This run uses the ASAP7 PDK with modified .lib files. The gates' delay, capacitance and power values were changed, so the results differ from those of the original ASAP7. The other PDK files (.lef, .gds, wire RC) are unchanged.

==> config.mk <==
export PLATFORM = asap7
export DESIGN_NAME = sync_up_counter
export DESIGN_NICKNAME = d
export VERILOG_FILES = /design/src/rtl/sync_up_counter.sv
export SDC_FILE = /design/constraint.sdc
export NUM_CORES = 1
export LEC_CHECK = 0
export BC_NLDM_LIB_FILES = /design/modified/asap7sc7p5t_AO_RVT_FF_nldm_211120.lib /design/modified/asap7sc7p5t_INVBUF_RVT_FF_nldm_220122.lib /design/modified/asap7sc7p5t_OA_RVT_FF_nldm_211120.lib /design/modified/asap7sc7p5t_SIMPLE_RVT_FF_nldm_211120.lib /design/modified/asap7sc7p5t_SEQ_RVT_FF_nldm_220123.lib
export BUFFER_PORTS_ARGS = -buffer_cell BUFx4_ASAP7_75t_R
export CAP_MARGIN = 25
export CORE_AREA = 1 1 5.1 5.3
export CORNER = BC
export DETAILED_ROUTE_END_ITERATION = 12
export DIE_AREA = 0 0 6.1 6.3
export PLACE_DENSITY_LB_ADDON = 0.25
export SYNTH_ARGS = -nofsm -noshare
export SYNTH_HDL_FRONTEND = slang
export SYNTH_SLANG_ARGS = --single-unit
==> constraint.sdc <==
# times in ps, capacitances in fF
create_clock -name clk -period 200 [get_ports clk]
set_input_delay 0 -clock clk [delete_from_list [all_inputs] [get_ports clk]]
set_output_delay 0 -clock clk [all_outputs]
set_load 1 [all_outputs]
==> src/rtl/sync_up_counter.sv <==
// Fully synchronous modulo-MODULUS up counter with parallel load, terminal count
// for cascading, a wrap pulse, a sticky overflow flag and an illegal-load pulse.
module sync_up_counter #(
    parameter int WIDTH   = 3,
    parameter int MODULUS = 8
) (
    input  logic             clk,
    input  logic             rst,
    input  logic             en,
    input  logic             load,
    input  logic [WIDTH-1:0] load_val,
    input  logic             clr_ovf,
    output logic [WIDTH-1:0] q,
    output logic             tc,
    output logic             wrap,
    output logic             ovf,
    output logic             load_err
);
    localparam bit               IS_POW2 = (MODULUS & (MODULUS - 1)) == 0;
    localparam logic [WIDTH-1:0] TOP     = WIDTH'(MODULUS - 1);
    localparam logic [WIDTH:0]   MOD_EXT = (WIDTH + 1)'(MODULUS);

    logic             at_top;
    logic             do_count;
    logic             do_wrap;
    logic             load_ok;
    logic [WIDTH-1:0] q_inc;

    assign at_top   = (q == TOP);
    assign do_count = en & ~load;
    assign do_wrap  = do_count & at_top;
    assign tc       = do_wrap;
    assign load_ok  = ({1'b0, load_val} < MOD_EXT);

    generate
        if (IS_POW2) begin : g_toggle
            // Bit i toggles when all lower bits are ones; bits at or above
            // log2(MODULUS) never leave zero because illegal loads are rejected.
            localparam int LOG2M = $clog2(MODULUS);
            logic [WIDTH-1:0] ones;
            assign ones[0] = 1'b1;
            for (genvar i = 0; i < WIDTH; i++) begin : g_bit
                if (i < WIDTH - 1) begin : g_chain
                    assign ones[i+1] = ones[i] & q[i];
                end
                if (i < LOG2M) begin : g_tog
                    assign q_inc[i] = q[i] ^ ones[i];
                end else begin : g_zero
                    assign q_inc[i] = 1'b0;
                end
            end
        end else begin : g_cmp
            assign q_inc = at_top ? '0 : q + WIDTH'(1);
        end
    endgenerate

    always_ff @(posedge clk) begin
        if (rst) begin
            q        <= '0;
            wrap     <= 1'b0;
            ovf      <= 1'b0;
            load_err <= 1'b0;
        end else begin
            wrap     <= do_wrap;
            load_err <= load & ~load_ok;
            if (load)
                q <= load_ok ? load_val : '0;
            else if (en)
                q <= q_inc;
            // A wrap in the same cycle as clr_ovf keeps the flag set
            if (do_wrap)
                ovf <= 1'b1;
            else if (clr_ovf)
                ovf <= 1'b0;
        end
    end
endmodule

==> asap7_excerpts/config.mk <==
# Some lines of asap7/config.mk
# A value set with ?= is a default, which the design's own settings replace.
export DONT_USE_CELLS          = *x1p*_ASAP7* *xp*_ASAP7*
export DONT_USE_CELLS          += SDF* ICG*
export IO_PLACER_H             ?= M4
export IO_PLACER_V             ?= M5
export PLACE_DENSITY ?= 0.60
export MIN_ROUTING_LAYER       ?= M2
export MIN_CLK_ROUTING_LAYER   ?= M4
export MAX_ROUTING_LAYER       ?= M7
==> asap7_excerpts/tech.lef <==
# Some lines of asap7/lef/asap7_tech_1x_201209.lef
LAYER M2
  TYPE ROUTING ;
  DIRECTION HORIZONTAL ;
  WIDTH 0.018 ;
  PITCH 0.045 0.036 ;
END M2
LAYER M3
  TYPE ROUTING ;
  DIRECTION VERTICAL ;
  PITCH 0.036 ;
  WIDTH 0.018 ;
END M3
LAYER M4
  TYPE ROUTING ;
  DIRECTION HORIZONTAL ;
  PITCH 0.048 ;
  WIDTH 0.024 ;
END M4
LAYER M5
  TYPE ROUTING ;
  DIRECTION VERTICAL ;
  PITCH 0.048 ;
  WIDTH 0.024 ;
END M5
LAYER M6
  TYPE ROUTING ;
  DIRECTION HORIZONTAL ;
  PITCH 0.064 ;
  WIDTH 0.032 ;
END M6
LAYER M7
  TYPE ROUTING ;
  DIRECTION VERTICAL ;
  PITCH 0.064 ;
  WIDTH 0.032 ;
  TYPE ROUTING ;
  DIRECTION VERTICAL ;
END M7
# Some lines of asap7/lef/asap7sc7p5t_28_R_1x_220121a.lef
SITE asap7sc7p5t
  CLASS CORE ;
  SIZE 0.054 BY 0.270 ;
END asap7sc7p5t
==> asap7_excerpts/setRC.tcl <==
# Some lines of asap7/setRC.tcl
# Resistance in kohm and capacitance in fF, per um of wire. Final timing uses extracted values instead.
set_layer_rc -layer M2 -resistance 4.62311E-02 -capacitance 1.84542E-01
set_layer_rc -layer M3 -resistance 3.63251E-02 -capacitance 1.53955E-01
set_layer_rc -layer M4 -resistance 2.03083E-02 -capacitance 1.89434E-01
set_layer_rc -layer M5 -resistance 1.93005E-02 -capacitance 1.71593E-01
set_layer_rc -layer M6 -resistance 1.18619E-02 -capacitance 1.76146E-01
set_layer_rc -layer M7 -resistance 1.25311E-02 -capacitance 1.47030E-01
set_wire_rc -signal -resistance 3.23151E-02 -capacitance 1.73323E-01
set_wire_rc -clock -resistance 5.13971E-02 -capacitance 1.44549E-01
==> asap7_excerpts/modified/cells.lib <==
/* modified .lib (not the original values) */
/* An excerpt, not the whole library; the values are the modified ones that the flow read. Cells:
   for some kinds of gate, the type with the most instances after synthesis of the first run. It
   also covers part of the worst setup path after synthesis of the first run. Some of that path's
   arcs have their delay table, with only the index points near the path's slews and loads. Further
   tables are examples, with their first few index points only. Units and nominal conditions, the
   same in each file, are given once. Everything else is left out. */
/* /design/modified/asap7sc7p5t_AO_RVT_FF_nldm_211120.lib (modified) */
library (asap7sc7p5t_AO_RVT_FF_nldm_211120) {
  delay_model : table_lookup;
  capacitive_load_unit (1,ff);
  leakage_power_unit : "1pW";
  time_unit : "1ps";
  voltage_unit : "1V";
  nom_voltage : 0.77;
  lu_table_template (delay_template_7x7_x1) {
    variable_1 : input_net_transition;
    variable_2 : total_output_net_capacitance;
  }
  cell (AO32x1_ASAP7_75t_R) {
    area : 0.11664;
    leakage_power () {
      value : 158.046;
    }
    pin (Y) {
      direction : output;
      function : "(A1 * A2 * A3) + (B1 * B2)";
      max_capacitance : 46.08;
    }
    pin (A1) {
      direction : input;
      capacitance : 0.50034;
    }
    pin (A2) {
      direction : input;
      capacitance : 0.422763;
    }
    pin (A3) {
      direction : input;
      capacitance : 0.465703;
    }
    pin (B1) {
      direction : input;
      capacitance : 0.437318;
    }
    pin (B2) {
      direction : input;
      capacitance : 0.39878;
    }
  }
  cell (AOI21x1_ASAP7_75t_R) {
    area : 0.11664;
    pin (Y) {
      direction : output;
      function : "(!A1 * !B) + (!A2 * !B)";
      max_capacitance : 23.04;
      timing () {
        related_pin : "A1";
        timing_sense : negative_unate;
        timing_type : combinational;
        cell_rise (delay_template_7x7_x1) {
          index_1 ("20, 40");
          index_2 ("0.36, 0.72");
          values ( \
            "11.3906, 13.2344", \
            "14.027, 16.3236" \
          );
        }
      }
    }
    pin (A1) {
      direction : input;
      capacitance : 1.11581;
    }
    pin (A2) {
      direction : input;
      capacitance : 0.980793;
    }
    pin (B) {
      direction : input;
      capacitance : 1.11746;
    }
  }
}
/* /design/modified/asap7sc7p5t_INVBUF_RVT_FF_nldm_220122.lib (modified) */
library (asap7sc7p5t_INVBUF_RVT_FF_nldm_211120) {
  lu_table_template (delay_template_7x7_x1) {
    variable_1 : input_net_transition;
    variable_2 : total_output_net_capacitance;
  }
  power_lut_template (power_template_7x7_x1) {
    variable_1 : input_transition_time;
    variable_2 : total_output_net_capacitance;
  }
  cell (BUFx2_ASAP7_75t_R) {
    area : 0.0729;
    leakage_power () {
      value : 123.51;
    }
    pin (Y) {
      direction : output;
      function : "A";
      max_capacitance : 92.16;
      timing () {
        related_pin : "A";
        timing_sense : positive_unate;
        timing_type : combinational;
        cell_rise (delay_template_7x7_x1) {
          index_1 ("5, 10");
          index_2 ("1.44, 2.88, 5.76");
          values ( \
            "15.1429, 17.872, 22.7113", \
            "16.9625, 19.6846, 24.5269" \
          );
        }
      }
    }
    pin (A) {
      direction : input;
      capacitance : 0.421241;
    }
  }
  cell (INVx2_ASAP7_75t_R) {
    area : 0.05832;
    leakage_power () {
      value : 89.3684;
    }
    pin (Y) {
      direction : output;
      function : "!A";
      max_capacitance : 92.16;
      timing () {
        related_pin : "A";
        timing_sense : negative_unate;
        timing_type : combinational;
        cell_rise (delay_template_7x7_x1) {
          index_1 ("5, 10");
          index_2 ("1.44, 2.88, 5.76");
          values ( \
            "7.92368, 11.0729, 17.3398", \
            "10.1695, 13.8174, 19.9752" \
          );
        }
      }
      internal_power () {
        related_pin : "A";
        rise_power (power_template_7x7_x1) {
          index_1 ("5, 10");
          index_2 ("1.44, 2.88");
          values ( \
            "0.192231, 0.197755", \
            "0.183936, 0.188789" \
          );
        }
      }
    }
    pin (A) {
      direction : input;
      capacitance : 0.897906;
    }
  }
}
/* /design/modified/asap7sc7p5t_OA_RVT_FF_nldm_211120.lib (modified) */
library (asap7sc7p5t_OA_RVT_FF_nldm_211120) {
  lu_table_template (delay_template_7x7_x1) {
    variable_1 : input_net_transition;
    variable_2 : total_output_net_capacitance;
  }
  cell (OA21x2_ASAP7_75t_R) {
    area : 0.10206;
    leakage_power () {
      value : 269.936;
    }
    pin (Y) {
      direction : output;
      function : "(A1 * B) + (A2 * B)";
      max_capacitance : 92.16;
      timing () {
        related_pin : "A1";
        timing_sense : positive_unate;
        timing_type : combinational;
        cell_rise (delay_template_7x7_x1) {
          index_1 ("5, 10, 20");
          index_2 ("1.44, 2.88, 5.76");
          values ( \
            "17.6737, 20.5333, 25.4315", \
            "19.3252, 22.1854, 27.0798", \
            "22.4914, 25.3222, 30.2066" \
          );
        }
      }
    }
    pin (A1) {
      direction : input;
      capacitance : 0.426666;
    }
    pin (A2) {
      direction : input;
      capacitance : 0.447458;
    }
    pin (B) {
      direction : input;
      capacitance : 0.439061;
    }
  }
}
/* /design/modified/asap7sc7p5t_SIMPLE_RVT_FF_nldm_211120.lib (modified) */
library (asap7sc7p5t_SIMPLE_RVT_FF_nldm_250407) {
  lu_table_template (delay_template_7x7) {
    variable_1 : input_net_transition;
    variable_2 : total_output_net_capacitance;
  }
  power_lut_template (power_template_7x7) {
    variable_1 : input_transition_time;
    variable_2 : total_output_net_capacitance;
  }
  cell (AND2x2_ASAP7_75t_R) {
    area : 0.08748;
    cell_leakage_power : 222.076;
    leakage_power () {
      value : 222.076;
    }
    pin (Y) {
      direction : output;
      function : "(A * B)";
      max_capacitance : 92.16;
      timing () {
        related_pin : "A";
        timing_sense : positive_unate;
        timing_type : combinational;
        cell_rise (delay_template_7x7) {
          index_1 ("5, 10, 20");
          index_2 ("1.44, 2.88");
          values ( \
            "13.6336, 15.9681", \
            "14.5436, 16.8759", \
            "16.1677, 18.5123" \
          );
        }
      }
    }
    pin (A) {
      direction : input;
      capacitance : 0.452422;
    }
    pin (B) {
      direction : input;
      capacitance : 0.461609;
    }
  }
  cell (NAND2x1_ASAP7_75t_R) {
    area : 0.08748;
    cell_leakage_power : 135.092;
    leakage_power () {
      value : 135.092;
    }
    pin (Y) {
      direction : output;
      function : "(!A) + (!B)";
      max_capacitance : 46.08;
      timing () {
        related_pin : "A";
        timing_sense : negative_unate;
        timing_type : combinational;
        cell_rise (delay_template_7x7) {
          index_1 ("5, 10, 20");
          index_2 ("0.72, 1.44, 2.88");
          values ( \
            "7.057, 8.87905, 12.4209", \
            "8.54852, 10.3815, 13.9474", \
            "11.1878, 13.3687, 17.0752" \
          );
        }
      }
    }
    pin (A) {
      direction : input;
      capacitance : 0.884764;
    }
    pin (B) {
      direction : input;
      capacitance : 0.886051;
    }
  }
  cell (NOR2x1_ASAP7_75t_R) {
    area : 0.08748;
    cell_leakage_power : 70.6443;
    leakage_power () {
      value : 70.6443;
    }
    pin (Y) {
      direction : output;
      function : "(!A * !B)";
      max_capacitance : 46.08;
      timing () {
        related_pin : "A";
        timing_sense : negative_unate;
        timing_type : combinational;
        cell_rise (delay_template_7x7) {
          index_1 ("5, 10, 20");
          index_2 ("0.72, 1.44, 2.88");
          values ( \
            "6.31528, 8.07355, 11.5125", \
            "7.44964, 9.26403, 12.7202", \
            "8.91106, 11.0743, 14.9147" \
          );
        }
      }
      internal_power () {
        related_pin : "B";
        rise_power (power_template_7x7) {
          index_1 ("5, 10");
          index_2 ("0.72, 1.44");
          values ( \
            "0.541983, 0.554508", \
            "0.528057, 0.538444" \
          );
        }
      }
    }
    pin (A) {
      direction : input;
      capacitance : 1.02407;
    }
    pin (B) {
      direction : input;
      capacitance : 1.03794;
    }
  }
  cell (OR5x1_ASAP7_75t_R) {
    area : 0.11664;
    cell_leakage_power : 68.367;
    leakage_power () {
      value : 68.367;
    }
    pin (Y) {
      direction : output;
      function : "(A) + (B) + (C) + (D) + (E)";
      max_capacitance : 46.08;
      timing () {
        related_pin : "A";
        timing_sense : positive_unate;
        timing_type : combinational;
        cell_fall (delay_template_7x7) {
          index_1 ("10, 20, 40");
          index_2 ("2.88, 5.76, 11.52");
          values ( \
            "51.5706, 64.4131, 86.6598", \
            "55.3426, 68.1791, 90.4034", \
            "63.0017, 75.831, 98.1456" \
          );
        }
      }
    }
    pin (A) {
      direction : input;
      capacitance : 0.578687;
    }
    pin (B) {
      direction : input;
      capacitance : 0.532928;
    }
    pin (C) {
      direction : input;
      capacitance : 0.530883;
    }
    pin (D) {
      direction : input;
      capacitance : 0.531298;
    }
    pin (E) {
      direction : input;
      capacitance : 0.572882;
    }
  }
  cell (TIELOx1_ASAP7_75t_R) {
    area : 0.04374;
    cell_leakage_power : 1.65689;
    leakage_power () {
      value : 1.65689;
    }
    pin (L) {
      direction : output;
      function : "0";
    }
  }
  cell (XOR2x2_ASAP7_75t_R) {
    area : 0.16038;
    cell_leakage_power : 323.326;
    leakage_power () {
      value : 323.326;
    }
    pin (Y) {
      direction : output;
      function : "(A * !B) + (!A * B)";
      max_capacitance : 92.16;
      timing () {
        related_pin : "A";
        timing_sense : non_unate;
        timing_type : combinational;
        cell_rise (delay_template_7x7) {
          index_1 ("5, 10");
          index_2 ("1.44, 2.88");
          values ( \
            "36.8493, 40.9734", \
            "39.19, 43.3207" \
          );
        }
      }
    }
    pin (A) {
      direction : input;
      capacitance : 0.846452;
    }
    pin (B) {
      direction : input;
      capacitance : 0.919479;
    }
  }
}
/* /design/modified/asap7sc7p5t_SEQ_RVT_FF_nldm_220123.lib (modified) */
library (asap7sc7p5t_SEQ_RVT_FF_nldm_220123) {
  lu_table_template (delay_template_7x7) {
    variable_1 : input_net_transition;
    variable_2 : total_output_net_capacitance;
  }
  power_lut_template (passive_power_template_7x1) {
    variable_1 : input_transition_time;
  }
  cell (DFFHQNx1_ASAP7_75t_R) {
    area : 0.2916;
    leakage_power () {
      value : 256.187;
    }
    pin (QN) {
      direction : output;
      function : "IQN";
      max_capacitance : 46.08;
      timing () {
        related_pin : "CLK";
        timing_sense : non_unate;
        timing_type : rising_edge;
        cell_fall (delay_template_7x7) {
          index_1 ("5, 10");
          index_2 ("2.88, 5.76");
          values ( \
            "39.4872, 47.9042", \
            "40.9402, 49.3563" \
          );
        }
      }
    }
    pin (CLK) {
      direction : input;
      capacitance : 0.495909;
      internal_power () {
        when : "(!D * !QN)";
        fall_power (passive_power_template_7x1) {
          index_1 ("5, 10, 20");
          values ( \
            "0.94162, 0.934019, 0.927255" \
          );
        }
      }
    }
    pin (D) {
      direction : input;
      capacitance : 0.590282;
    }
    ff (IQN,IQNN) {
      clocked_on : "CLK";
      next_state : "!D";
    }
  }
}
# results with the modified .lib
; Use of the excerpt's cells after synthesis of the first run
[synth_cell_usage]
columns = cell_type, count, area_um2
row1 = DFFHQNx1, 5, 1.458
row2 = INVx2, 5, 0.292
row3 = NOR2x1, 3, 0.262
row4 = AO32x1, 2, 0.233
row5 = AND2x2, 2, 0.175
row6 = BUFx2, 2, 0.146
row7 = XOR2x2, 1, 0.160
row8 = AOI21x1, 1, 0.117
row9 = OR5x1, 1, 0.117
row10 = OA21x2, 1, 0.102
row11 = NAND2x1, 1, 0.087
row12 = TIELOx1, 1, 0.044
row13 = types not in the excerpt (6), 8, 0.729
row14 = all cells, 33, 3.922

; Slew, load and delay along the worst setup path after synthesis of the first run
; OpenSTA, ideal clock, no wires.
[synth_path_start]
path_type = flip-flop to flip-flop
launch_clock_arrival_ps = 0.0
[synth_arcs]
columns = cell_type, arc, edge_in_out, in_slew_ps, fanout, load_cap_fF, cell_delay_ps, t_out_ps
row1 = DFFHQNx1, CLK to QN, rise to fall, 0.0, 5, 3.66, 40.3, 40.3
row2 = OR5x1, A to Y, fall to fall, 27.0, 3, 3.05, 58.8, 99.1
row3 = AOI21x1, A1 to Y, fall to rise, 35.5, 1, 0.59, 14.8, 113.9
[synth_path_end]
t_arrival_ps = 113.9
t_required_ps = 187.4
path_slack_ps = 73.5

# results with the modified .lib
==> results of run 1 <==
==> layout by cell type (no fill, tap or decap), types with 2 or more instances in the layout <==
master and n:
AND2x2 2, AO32x1 2, BUFx2 4, BUFx4 13
DFFHQNx1 5, INVx1 3, INVx2 5, NOR2x1 3
==> registers in the layout, summed over array words and instances (netlist names) <==
| name | flops |
|---|---|
| wrap | 1 |
| q | 3 |
| ovf | 1 |
==> critical path: stages (launching register included) <==
cell and delay, ps:
DFFHQNx1 44, OR5x1 60, INVx2 13, BUFx4 23
==> repair_timing <==
item | 4_1_cts | 5_1_grt
hold buffers | 1 | 0
endpoints found under the hold margin | 3 | 0
endpoints found under the setup margin | 0 | 0
==> stage by stage <==
stage	hold WS [ps]	instance area, um2	utilization, %	power (mW)
floorplan	11.0	3.92	-	0.0643
global placement	20.3	5.98	36.4	0.0721
detailed placement	20.3	5.98	36.4	0.0721
CTS	1.16	6.36	38.8	0.110
global route	1.21	6.36	38.8	0.112
finish	1.31	6.36	38.8	0.109
==> power by group through the flow <==
stage	combinational, mW	clock, mW	sequential [mW]
CTS	0.0179	0.0385	0.0533
global placement	0.0176	0	0.0545
global route	0.0185	0.0403	0.0534
detailed placement	0.0175	0	0.0546
finish	0.0177	0.0381	0.0533
floorplan	0.00999	0	0.0543
==> worst max path at each step <==
stage                to  slack, ps  cells after the start
floorplan           ovf         74                      2
global placement     tc         63                      3
detailed placement   tc         62                      3
CTS                  tc         28                      3
global route         tc         24                      3
finish               tc         29                      3
==> per-layer routing <==
| metal | vias up | routed length, um | part of all wire (%) | GRT usage [%] |
|---|---|---|---|---|
| M5 | 0 | 7 | 9.6 | 2.83 |
| M7 | - | 0 | 0 | 0 |
| M1 | 135 | - | - | - |
| M3 | 20 | 27 | 37 | 3.91 |
| M2 | 151 | 27 | 37 | 5.01 |
| M4 | 6 | 10 | 14 | 1.83 |
| M6 | 0 | 0 | 0 | 0 |
==> final cells by class <==
type	count	area (um2)
multi-input combinational	17	1.85
fill	105	10.0
timing repair buffer	14	1.40
tie	1	0.0437
inverter	8	0.423
sequential	5	1.46
tap	30	0.875
clock buffer	4	0.306
==> cell families (layout without fill, tap and decap cells) <==
logic type                count (synthesis)  count (layout)
AOI/OAI and AO/OA                         6               6
other                                     1               1
buffers and inverters                    10              26
xor gates and xnor gates                  1               1
and+or+nand+nor                          10              10
DFF                                       5               5
==> results.md, run 1 <==
- Status: completed
- Clk slew on worst S/H paths: 11 ps
- H-tree depth reported by CTS: 1
- Main combinational cell family by area after synthesis: simple AND/OR/NAND/NOR gates
- Post-synth top flop: DFFHQNx1
- Min-delay src: rst
- Post-Synthesis Cell Area: 3.92 um2
- Synth area leader: DFFHQNx1
- # resized after CTS: 0
- Largest net degree at the start of global routing: 7
- Clock sink count: 5
- P per Cell Area: 17200 nW/um2
- FMAX: 5.86 GHz
- Startpoint types: flop
- Worst-Skew Late Latency: 30 ps
- Adder-cell share of the synthesized area: 0%
- First-pass GRT wire length: 121 um
- Reg-to-reg startpoint: q[0]
- I/O pins: 15
- CP arrival: 171 ps
- Syn_nets: 41
- Layout cell share with drive strength beyond 1: 59.2%
- CTS buffer count: 3
- Final hold violation count: 0
- Count of pins over their slew limit: 0
- Die area: 38.4 um2
- Die X: 6.10 um
- Crit path from: q[0]
- Pint: 0.0867 mW
- CTS Root Cell: BUFx2
- Crit path max fanout: 5
- Sequential Power Share: 48.8%
- HP Class: in -> reg
- N_diodes: 0
- Residual DRC: 0
- DR WL/cell: 0.924 um
- Drt initial violations: 3
- Sw power: 0.0224 mW
- Avg Cell Area, Syn: 0.119 um2
- Post-synthesis xor/xnor area fraction: 4.09%
- Initial core utilization: 23.9%
- CP required: 200 ps
- Top cells by area, synth: DFFHQNx1 (37%), INVx2 (7.4%), NOR2x1 (6.7%), AO31x2 (5.9%), AO32x1 (5.9%)
- Core area: 16.4 um2
- Clock skew: 1.50 ps
- Finished Layout Cells: 79
- TritonRoute pass-1 iters: 2
- Area Overhead vs Synth: 62.1%
- Max clock buf depth: 2
- Routed wire length: 73 um
- Synth top cells by count: DFFHQNx1 (5), INVx2 (5), INVx1 (3), NOR2x1 (3)
- GPL Wtd Cong: 0.458
- Comb pwr share: 16.3%
- Post-synthesis compound-gate area fraction: 19.7%
- Dpl ws: 61.7 ps
- GRT Total Usage: 2.67%
- Worst setup path class: reg -> out
- # rows: 15
- Peak supply drop: 3.23 mV
- Hold EP: q[0]
- Max-cap check violation count: 0
- Vias: 312
- RSZ-0062 raised after global routing: no
- Yosys warning total: 1
- Switching Share: 20.5%
- Final ANT Viol Nets: 0
- Post-route minimum period: 171 ps
- Clock power share: 34.9%
- Vias per inst: 3.95
- Placed cell count: 74
- Fin nets: 58
- Pleak: 5.72 nW
- Setup Viol. Count Final: 0
- Setup TNS: 0 ps
- FFs w/ async S/R, synth: 0%
- Cell count after synthesis: 33
- Worst-case reg-to-reg path depth: 2
- Seq/Total Area, Yosys: 37.2%
- Hold Path Depth: 3
- R2r setup slk: 68 ps
- Simple-Gate Fraction of Synth Area: 23.4%
- Final Worst Setup Slack: 29.4 ps
- Synthesized flop and latch total: 5
- Die height: 6.30 um
- Slew headroom: 88.3%
- GR Overflow Total: 0
- Post-synth top area share: 37.2%
- IO buf count: 13
- CTS tree: done
- Synth cell types: 18
- Crit end category: output port
- Number of global-route vias before repair: 303
- Post-DP HPWL: 64 um
- Fin crit share: 85.3%
- Least-Margin Pin Slew: 37.5 ps
- Worst reg2reg endpoint: ovf
- Post-CTS Setup Bufs: 0
No activity file was read; power rests on OpenSTA's default activity.
==> run 2: changes to the inputs <==
--- a/config.mk
+++ b/config.mk
@@ -8,6 +8,8 @@
 export BC_NLDM_LIB_FILES = /design/modified/asap7sc7p5t_AO_RVT_FF_nldm_211120.lib /design/modified/asap7sc7p5t_INVBUF_RVT_FF_nldm_220122.lib /design/modified/asap7sc7p5t_OA_RVT_FF_nldm_211120.lib /design/modified/asap7sc7p5t_SIMPLE_RVT_FF_nldm_211120.lib /design/modified/asap7sc7p5t_SEQ_RVT_FF_nldm_220123.lib
 export BUFFER_PORTS_ARGS = -buffer_cell BUFx4_ASAP7_75t_R
 export CAP_MARGIN = 25
+export CELL_PAD_IN_SITES_DETAIL_PLACEMENT = 1
+export CELL_PAD_IN_SITES_GLOBAL_PLACEMENT = 2
 export CORE_AREA = 1 1 5.1 5.3
 export CORNER = BC
 export DETAILED_ROUTE_END_ITERATION = 12
# results with the modified .lib
==> run 2 against run 1 <==
Net effect: sequential power barely moved; via count rose by 3.8%; largest cell class unchanged; global-route usage rose by 0.62 points; clock power rose by 2%.
==> results.md, run 2 (same netlist as run 1, synthesis figures left out) <==
- Status: completed
- GPL Wtd Cong: 0.457 (-0.13%)
- First-pass GRT wire length: 148 um (+22%)
- Number of global-route vias before repair: 357 (+18%)
- Delay-heaviest family, CP: simple AND/OR/NAND/NOR gates
- Placed cell count: 74 (unchanged)
- Vias: 324 (+3.8%)
- Fin nets: 58 (unchanged)
- GR Overflow Total: 0 (unchanged)
- HP Class: in -> reg
- Max-cap check violation count: 0 (unchanged)
- GRT Total Usage: 3.29% (+0.62 points)
- CTS tree: done
- Hold_ws: 0.973 ps (-0.335 ps)
- Post-CTS Setup Bufs: 0 (unchanged)
- TritonRoute pass-1 iters: 2 (unchanged)
- Crit path max fanout: 5 (unchanged)
- Clock sink count: 5 (unchanged)
- Design area: 6.36 um2 (unchanged)
- DR WL/cell: 1.08 um (+16%)
- Core area: 16.4 um2 (unchanged)
- Post-route minimum period: 172 ps (+1.49 ps)
- Largest Register: q
- Startpoint types: flop
- Residual DRC: 0 (unchanged)
- Initial core utilization: 23.9% (unchanged)
- CP max-delay cell: OR5x1
- Finished Layout Cells: 79 (unchanged)
- Routed wire length: 85 um (+16%)
- FMAX: 5.81 GHz (-0.86%)
- CP bufs+invs: 2 (unchanged)
- Max clock buf depth: 2 (unchanged)
- Die area: 38.4 um2 (unchanged)
- Post-DP HPWL: 74.2 um (+16%)
- Cells along the critical path: OR5x1 > INVx2 > BUFx4
- Largest net degree at the start of global routing: 7 (unchanged)
- Peak supply drop: 2.89 mV (-10%)
- P per Cell Area: 17300 nW/um2 (+0.73%)
- CP required: 200 ps (about the same)
- IO buf count: 13 (unchanged)
- Vias per inst: 4.10 (+3.8%)
- Least-Margin Pin Slew: 37.9 ps (+0.435 ps)
- Setup Viol. Count Final: 0 (unchanged)
- Commonest non-fill, non-tap cells in the layout: BUFx4 (13), INVx2 (5), DFFHQNx1 (5)
- Clk slew on worst S/H paths: 10 ps (about the same)
- I/O pins: 15 (unchanged)
- RSZ-0062 raised after global routing: no
- # resized after CTS: 0 (unchanged)
- Area Overhead vs Synth: 62.1% (unchanged)
- Final ANT Viol Nets: 0 (unchanged)
- Drt initial violations: 3 (unchanged)
- Die height: 6.30 um (unchanged)
- # rows: 15 (unchanged)
- Slew headroom: 88.2% (-0.14 points)
- Clock skew: 1.15 ps (-0.348 ps)
- Final hold violation count: 0 (unchanged)
- Wire length on M2: 30 um (+11%)
- M4 routed WL: 8 um (-20%)
- Routed length on M3: 38 um (+41%)
- Most common cell after layout, fill and taps aside: BUFx4
- Pleak: 5.72 nW (unchanged)
- Area post-placement: 5.98 um2 (unchanged)
- Post-layout util: 38.8% (unchanged)
- N_diodes: 0 (unchanged)
- Die X: 6.10 um (unchanged)
- H-tree depth reported by CTS: 1 (unchanged)
- CTS Root Cell: BUFx2
- Worst-Skew Late Latency: 30 ps (about the same)
- Max reg flops: 3 (unchanged)
- Crit end category: output port
- Setup TNS: 0 ps (unchanged)
- Worst setup path class: reg -> out
- Slowest stage delay, CP: 61 ps (about the same)
- Count of pins over their slew limit: 0 (unchanged)
- CP arrival: 172 ps (about the same)
- CTS buffer count: 3 (unchanged)
- Top Registers: q: 3 flops, ovf: 1 flops, wrap: 1 flops
- Fin crit share: 86.1% (+0.74 points)
- Layout cell share with drive strength beyond 1: 59.2% (unchanged)
run 2: area by class of cell:
class                           count  area, um2
Sequential cell                     5       1.46
Tie cell                            1     0.0437
Tap cell                           30      0.875
Clock buffer                        4      0.306
Inverter                            8      0.423
Multi-Input combinational cell     17       1.85
Fill cell                         114       10.0
Timing Repair Buffer               14       1.40
run 2: stage by stage:
step / power (mW) / setup WS [ps]
after CTS: 0.111 / 27.0
final: 0.110 / 27.9
after global routing: 0.114 / 20.3
after floorplan: 0.0643 / 73.5
after global placement: 0.0720 / 62.8
after detailed placement: 0.0722 / 60.8
run 2: where the power goes:
group / internal, mW / leakage [nW] / switching, mW
Sequential: 0.0513 / 1.38 / 0.00194
Combinational: 0.0109 / 4.06 / 0.00688
Clock: 0.0244 / 0.278 / 0.0144
Total: 0.0866 / 5.72 / 0.0232
run 2: worst paths after layout:
check	cells after the start	start	endpoint	slack, ps
worst max-delay path	3	q[0]	tc	28
worst max register to register	2	q[0]	ovf	68
worst min register to register	2	ovf	ovf	58
worst min-delay path	3	rst	q[0]	1
run 2: per-layer routing:
metal / global-route usage [%] / vias up / share of wire (%)
M1: - / 135 / -
M2: 5.94 / 160 / 35
M3: 5.37 / 20 / 45
M4: 2.64 / 9 / 9.4
M5: 2.61 / 0 / 8.2
M6: 0 / 0 / 0
M7: 0 / - / 0
run 2: tightest hold or removal path, cell delays in order:
cell    delay (ps)
BUFx2           11
BUFx4           22
NOR2x1           8
run 2: repair_timing:
action | in CTS | in global routing
endpoints found under the setup margin | 0 | 0
hold buffers | 1 | 0
hold endpoints to repair | 3 | 0
==> run 3: changes to the inputs <==
--- a/config.mk
+++ b/config.mk
@@ -15,6 +15,7 @@
 export DETAILED_ROUTE_END_ITERATION = 12
 export DIE_AREA = 0 0 6.1 6.3
 export PLACE_DENSITY_LB_ADDON = 0.25
+export RECOVER_POWER = 50
 export SYNTH_ARGS = -nofsm -noshare
 export SYNTH_HDL_FRONTEND = slang
 export SYNTH_SLANG_ARGS = --single-unit
# results with the modified .lib
==> run 3 against run 2 <==
Net effect: utilization decreased by 0.18 points; die area stayed put; sequential power hardly changed; critical path type unchanged; wire length is the same; worst hold slack did not move; final area fell by 0.46%; combinational power is essentially flat; clock-buffer cell count did not move; sequential share of layout area rose by 0.11 points; flip-flop and latch count unchanged; global-route usage unchanged; highest routed layer unchanged.
==> results.md, run 3 (same netlist as run 1, synthesis figures left out) <==
- Status: completed
- CTS Root Cell: BUFx2
- Routed wire length: 85 um (unchanged)
- Drt initial violations: 3 (unchanged)
- I/O pins: 15 (unchanged)
- Most common cell after layout, fill and taps aside: BUFx4
- Sw power: 0.0231 mW (-0.70%)
- RSZ-0062 raised after global routing: no
- Layout cell share with drive strength beyond 1: 55.1% (-4.1 points)
- Die height: 6.30 um (unchanged)
- Min-delay src: rst
- Clock sink count: 5 (unchanged)
- Peak supply drop: 2.89 mV (about the same)
- Reg-to-reg startpoint: q[0]
- Pint: 0.0866 mW (about the same)
- Worst setup path class: reg -> out
- GRT Total Usage: 3.29% (unchanged)
- Post-CTS Setup Bufs: 0 (unchanged)
- CP required: 200 ps (about the same)
- Commonest non-fill, non-tap cells in the layout: BUFx4 (13), INVx1 (5), DFFHQNx1 (5)
- Area Overhead vs Synth: 61.3%
- Crit end category: output port
- DR WL/cell: 1.08 um (unchanged)
- Vias per inst: 4.10 (unchanged)
- Worst-Skew Late Latency: 30 ps (about the same)
- Core area: 16.4 um2 (unchanged)
- Fin crit share: 86.1% (unchanged)
- Vias: 324 (unchanged)
- # rows: 15 (unchanged)
- FMAX: 5.81 GHz (unchanged)
- Pleak: 5.68 nW (-0.70%)
- Largest Register: q
- CTS buffer count: 3 (unchanged)
- Setup TNS: 0 ps (unchanged)
- Die area: 38.4 um2 (unchanged)
- Clock skew: 1.15 ps (unchanged)
- P per Cell Area: 17300 nW/um2 (+0.27%)
- Top Registers: q: 3 flops, ovf: 1 flops, wrap: 1 flops
- Max-cap check violation count: 0 (unchanged)
- Count of pins over their slew limit: 0 (unchanged)
- Sequential Power Share: 48.4% (about the same)
- Total power: 0.110 mW (-0.19%)
- FF+latch area: 1.46 um2 (unchanged)
- Final ANT Viol Nets: 0 (unchanged)
- Max reg flops: 3 (unchanged)
- CP arrival: 172 ps (about the same)
- Startpoint types: flop
- Worst reg2reg endpoint: ovf
- Worst-case reg-to-reg path depth: 2 (unchanged)
- Cts hold-fix bufs: 1 (unchanged)
- # resized after CTS: 0 (unchanged)
- Die X: 6.10 um (unchanged)
- Setup Viol. Count Final: 0 (unchanged)
- Initial core utilization: 23.9% (unchanged)
- FILL cells: 116 (+1.8%)
- CTS tree: done
- IO buf count: 13 (unchanged)
- GPL Wtd Cong: 0.457 (unchanged)
- Post-route minimum period: 172 ps (unchanged)
- Hold Path Depth: 3 (unchanged)
- Clk slew on worst S/H paths: 10 ps (about the same)
- Slew headroom: 88.2% (unchanged)
- Final hold violation count: 0 (unchanged)
- Max clock buf depth: 2 (unchanged)
- Crit path max fanout: 5 (unchanged)
- Switching Share: 21.0% (-0.11 points)
- R2r setup slk: 68 ps (about the same)
- Hold EP: q[0]
- Fin nets: 58 (unchanged)
- Multi-input logic area: 1.85 um2 (unchanged)
- Least-Margin Pin Slew: 37.9 ps (unchanged)
- H-tree depth reported by CTS: 1 (unchanged)
- GR Overflow Total: 0 (unchanged)
- Residual DRC: 0 (unchanged)
- N_diodes: 0 (unchanged)
- TritonRoute pass-1 iters: 2 (unchanged)
- Comb pwr share: 16.2% (about the same)
- Largest net degree at the start of global routing: 7 (unchanged)
- HP Class: in -> reg
- Clock power share: 35.4% (about the same)
- Number of global-route vias before repair: 357 (unchanged)
- First-pass GRT wire length: 148 um (unchanged)
- Post-DP HPWL: 74.2 um (unchanged)
[run 3: changes by cell type in the layout (fill, tap and decap cells not counted)]
cell | previous run | this run
INVx1 | 3 | 5
INVx2 | 5 | 3
[run 3: worst max path at each step]
stage	cells past startpoint	endpoint	slack [ps]	start
4_1_cts	3	tc	27	q[0]
2_1_floorplan	2	ovf	74	q[0]
6_report	3	tc	28	q[0]
3_3_place_gp	3	tc	63	q[0]
5_1_grt	3	tc	20	q[0]
3_5_place_dp	3	tc	61	q[0]
[run 3: power groups by stage]
stage               Clock [mW]  Sequential, mW  Combinational (mW)
floorplan                    0          0.0543             0.00999
global placement             0          0.0546              0.0174
detailed placement           0          0.0546              0.0176
CTS                     0.0393          0.0533              0.0180
global route            0.0420          0.0532              0.0187
finish                  0.0388          0.0531              0.0178
[run 3: cell type report]
cell class	count	share of cell area, %
clock buffers	4	4.84
inverters	8	6.22
multi-input cells	17	29.3
flip-flops and latches	5	23.0
well taps	30	13.8
tie cells	1	0.691
repair buffers	14	22.1
[run 3: per-layer routing]
layer | vias to the layer above | GRT usage (%) | routed length (um)
M1 | 135 | - | -
M2 | 160 | 5.94 | 30
M3 | 20 | 5.37 | 38
M4 | 9 | 2.64 | 8
M5 | 0 | 2.61 | 7
M6 | 0 | 0 | 0
M7 | - | 0 | 0
[run 3: worst max-delay path, stage by stage (launching register included)]
cell and delay, ps:
DFFHQNx1 44, OR5x1 61, INVx2 13, BUFx4 23
[run 3: per-stage QoR]
step	hold WS [ps]	cells	instance area [um2]	worst slack, ps	utilization [%]
after floorplan	11.0	33	3.92	73.5	-
after global placement	20.2	74	5.98	62.8	36.4
after detailed placement	20.3	74	5.98	60.8	36.4
after CTS	0.704	79	6.36	27.0	38.8
after global routing	0.408	79	6.33	20.3	38.6
final	0.973	79	6.33	27.9	38.6
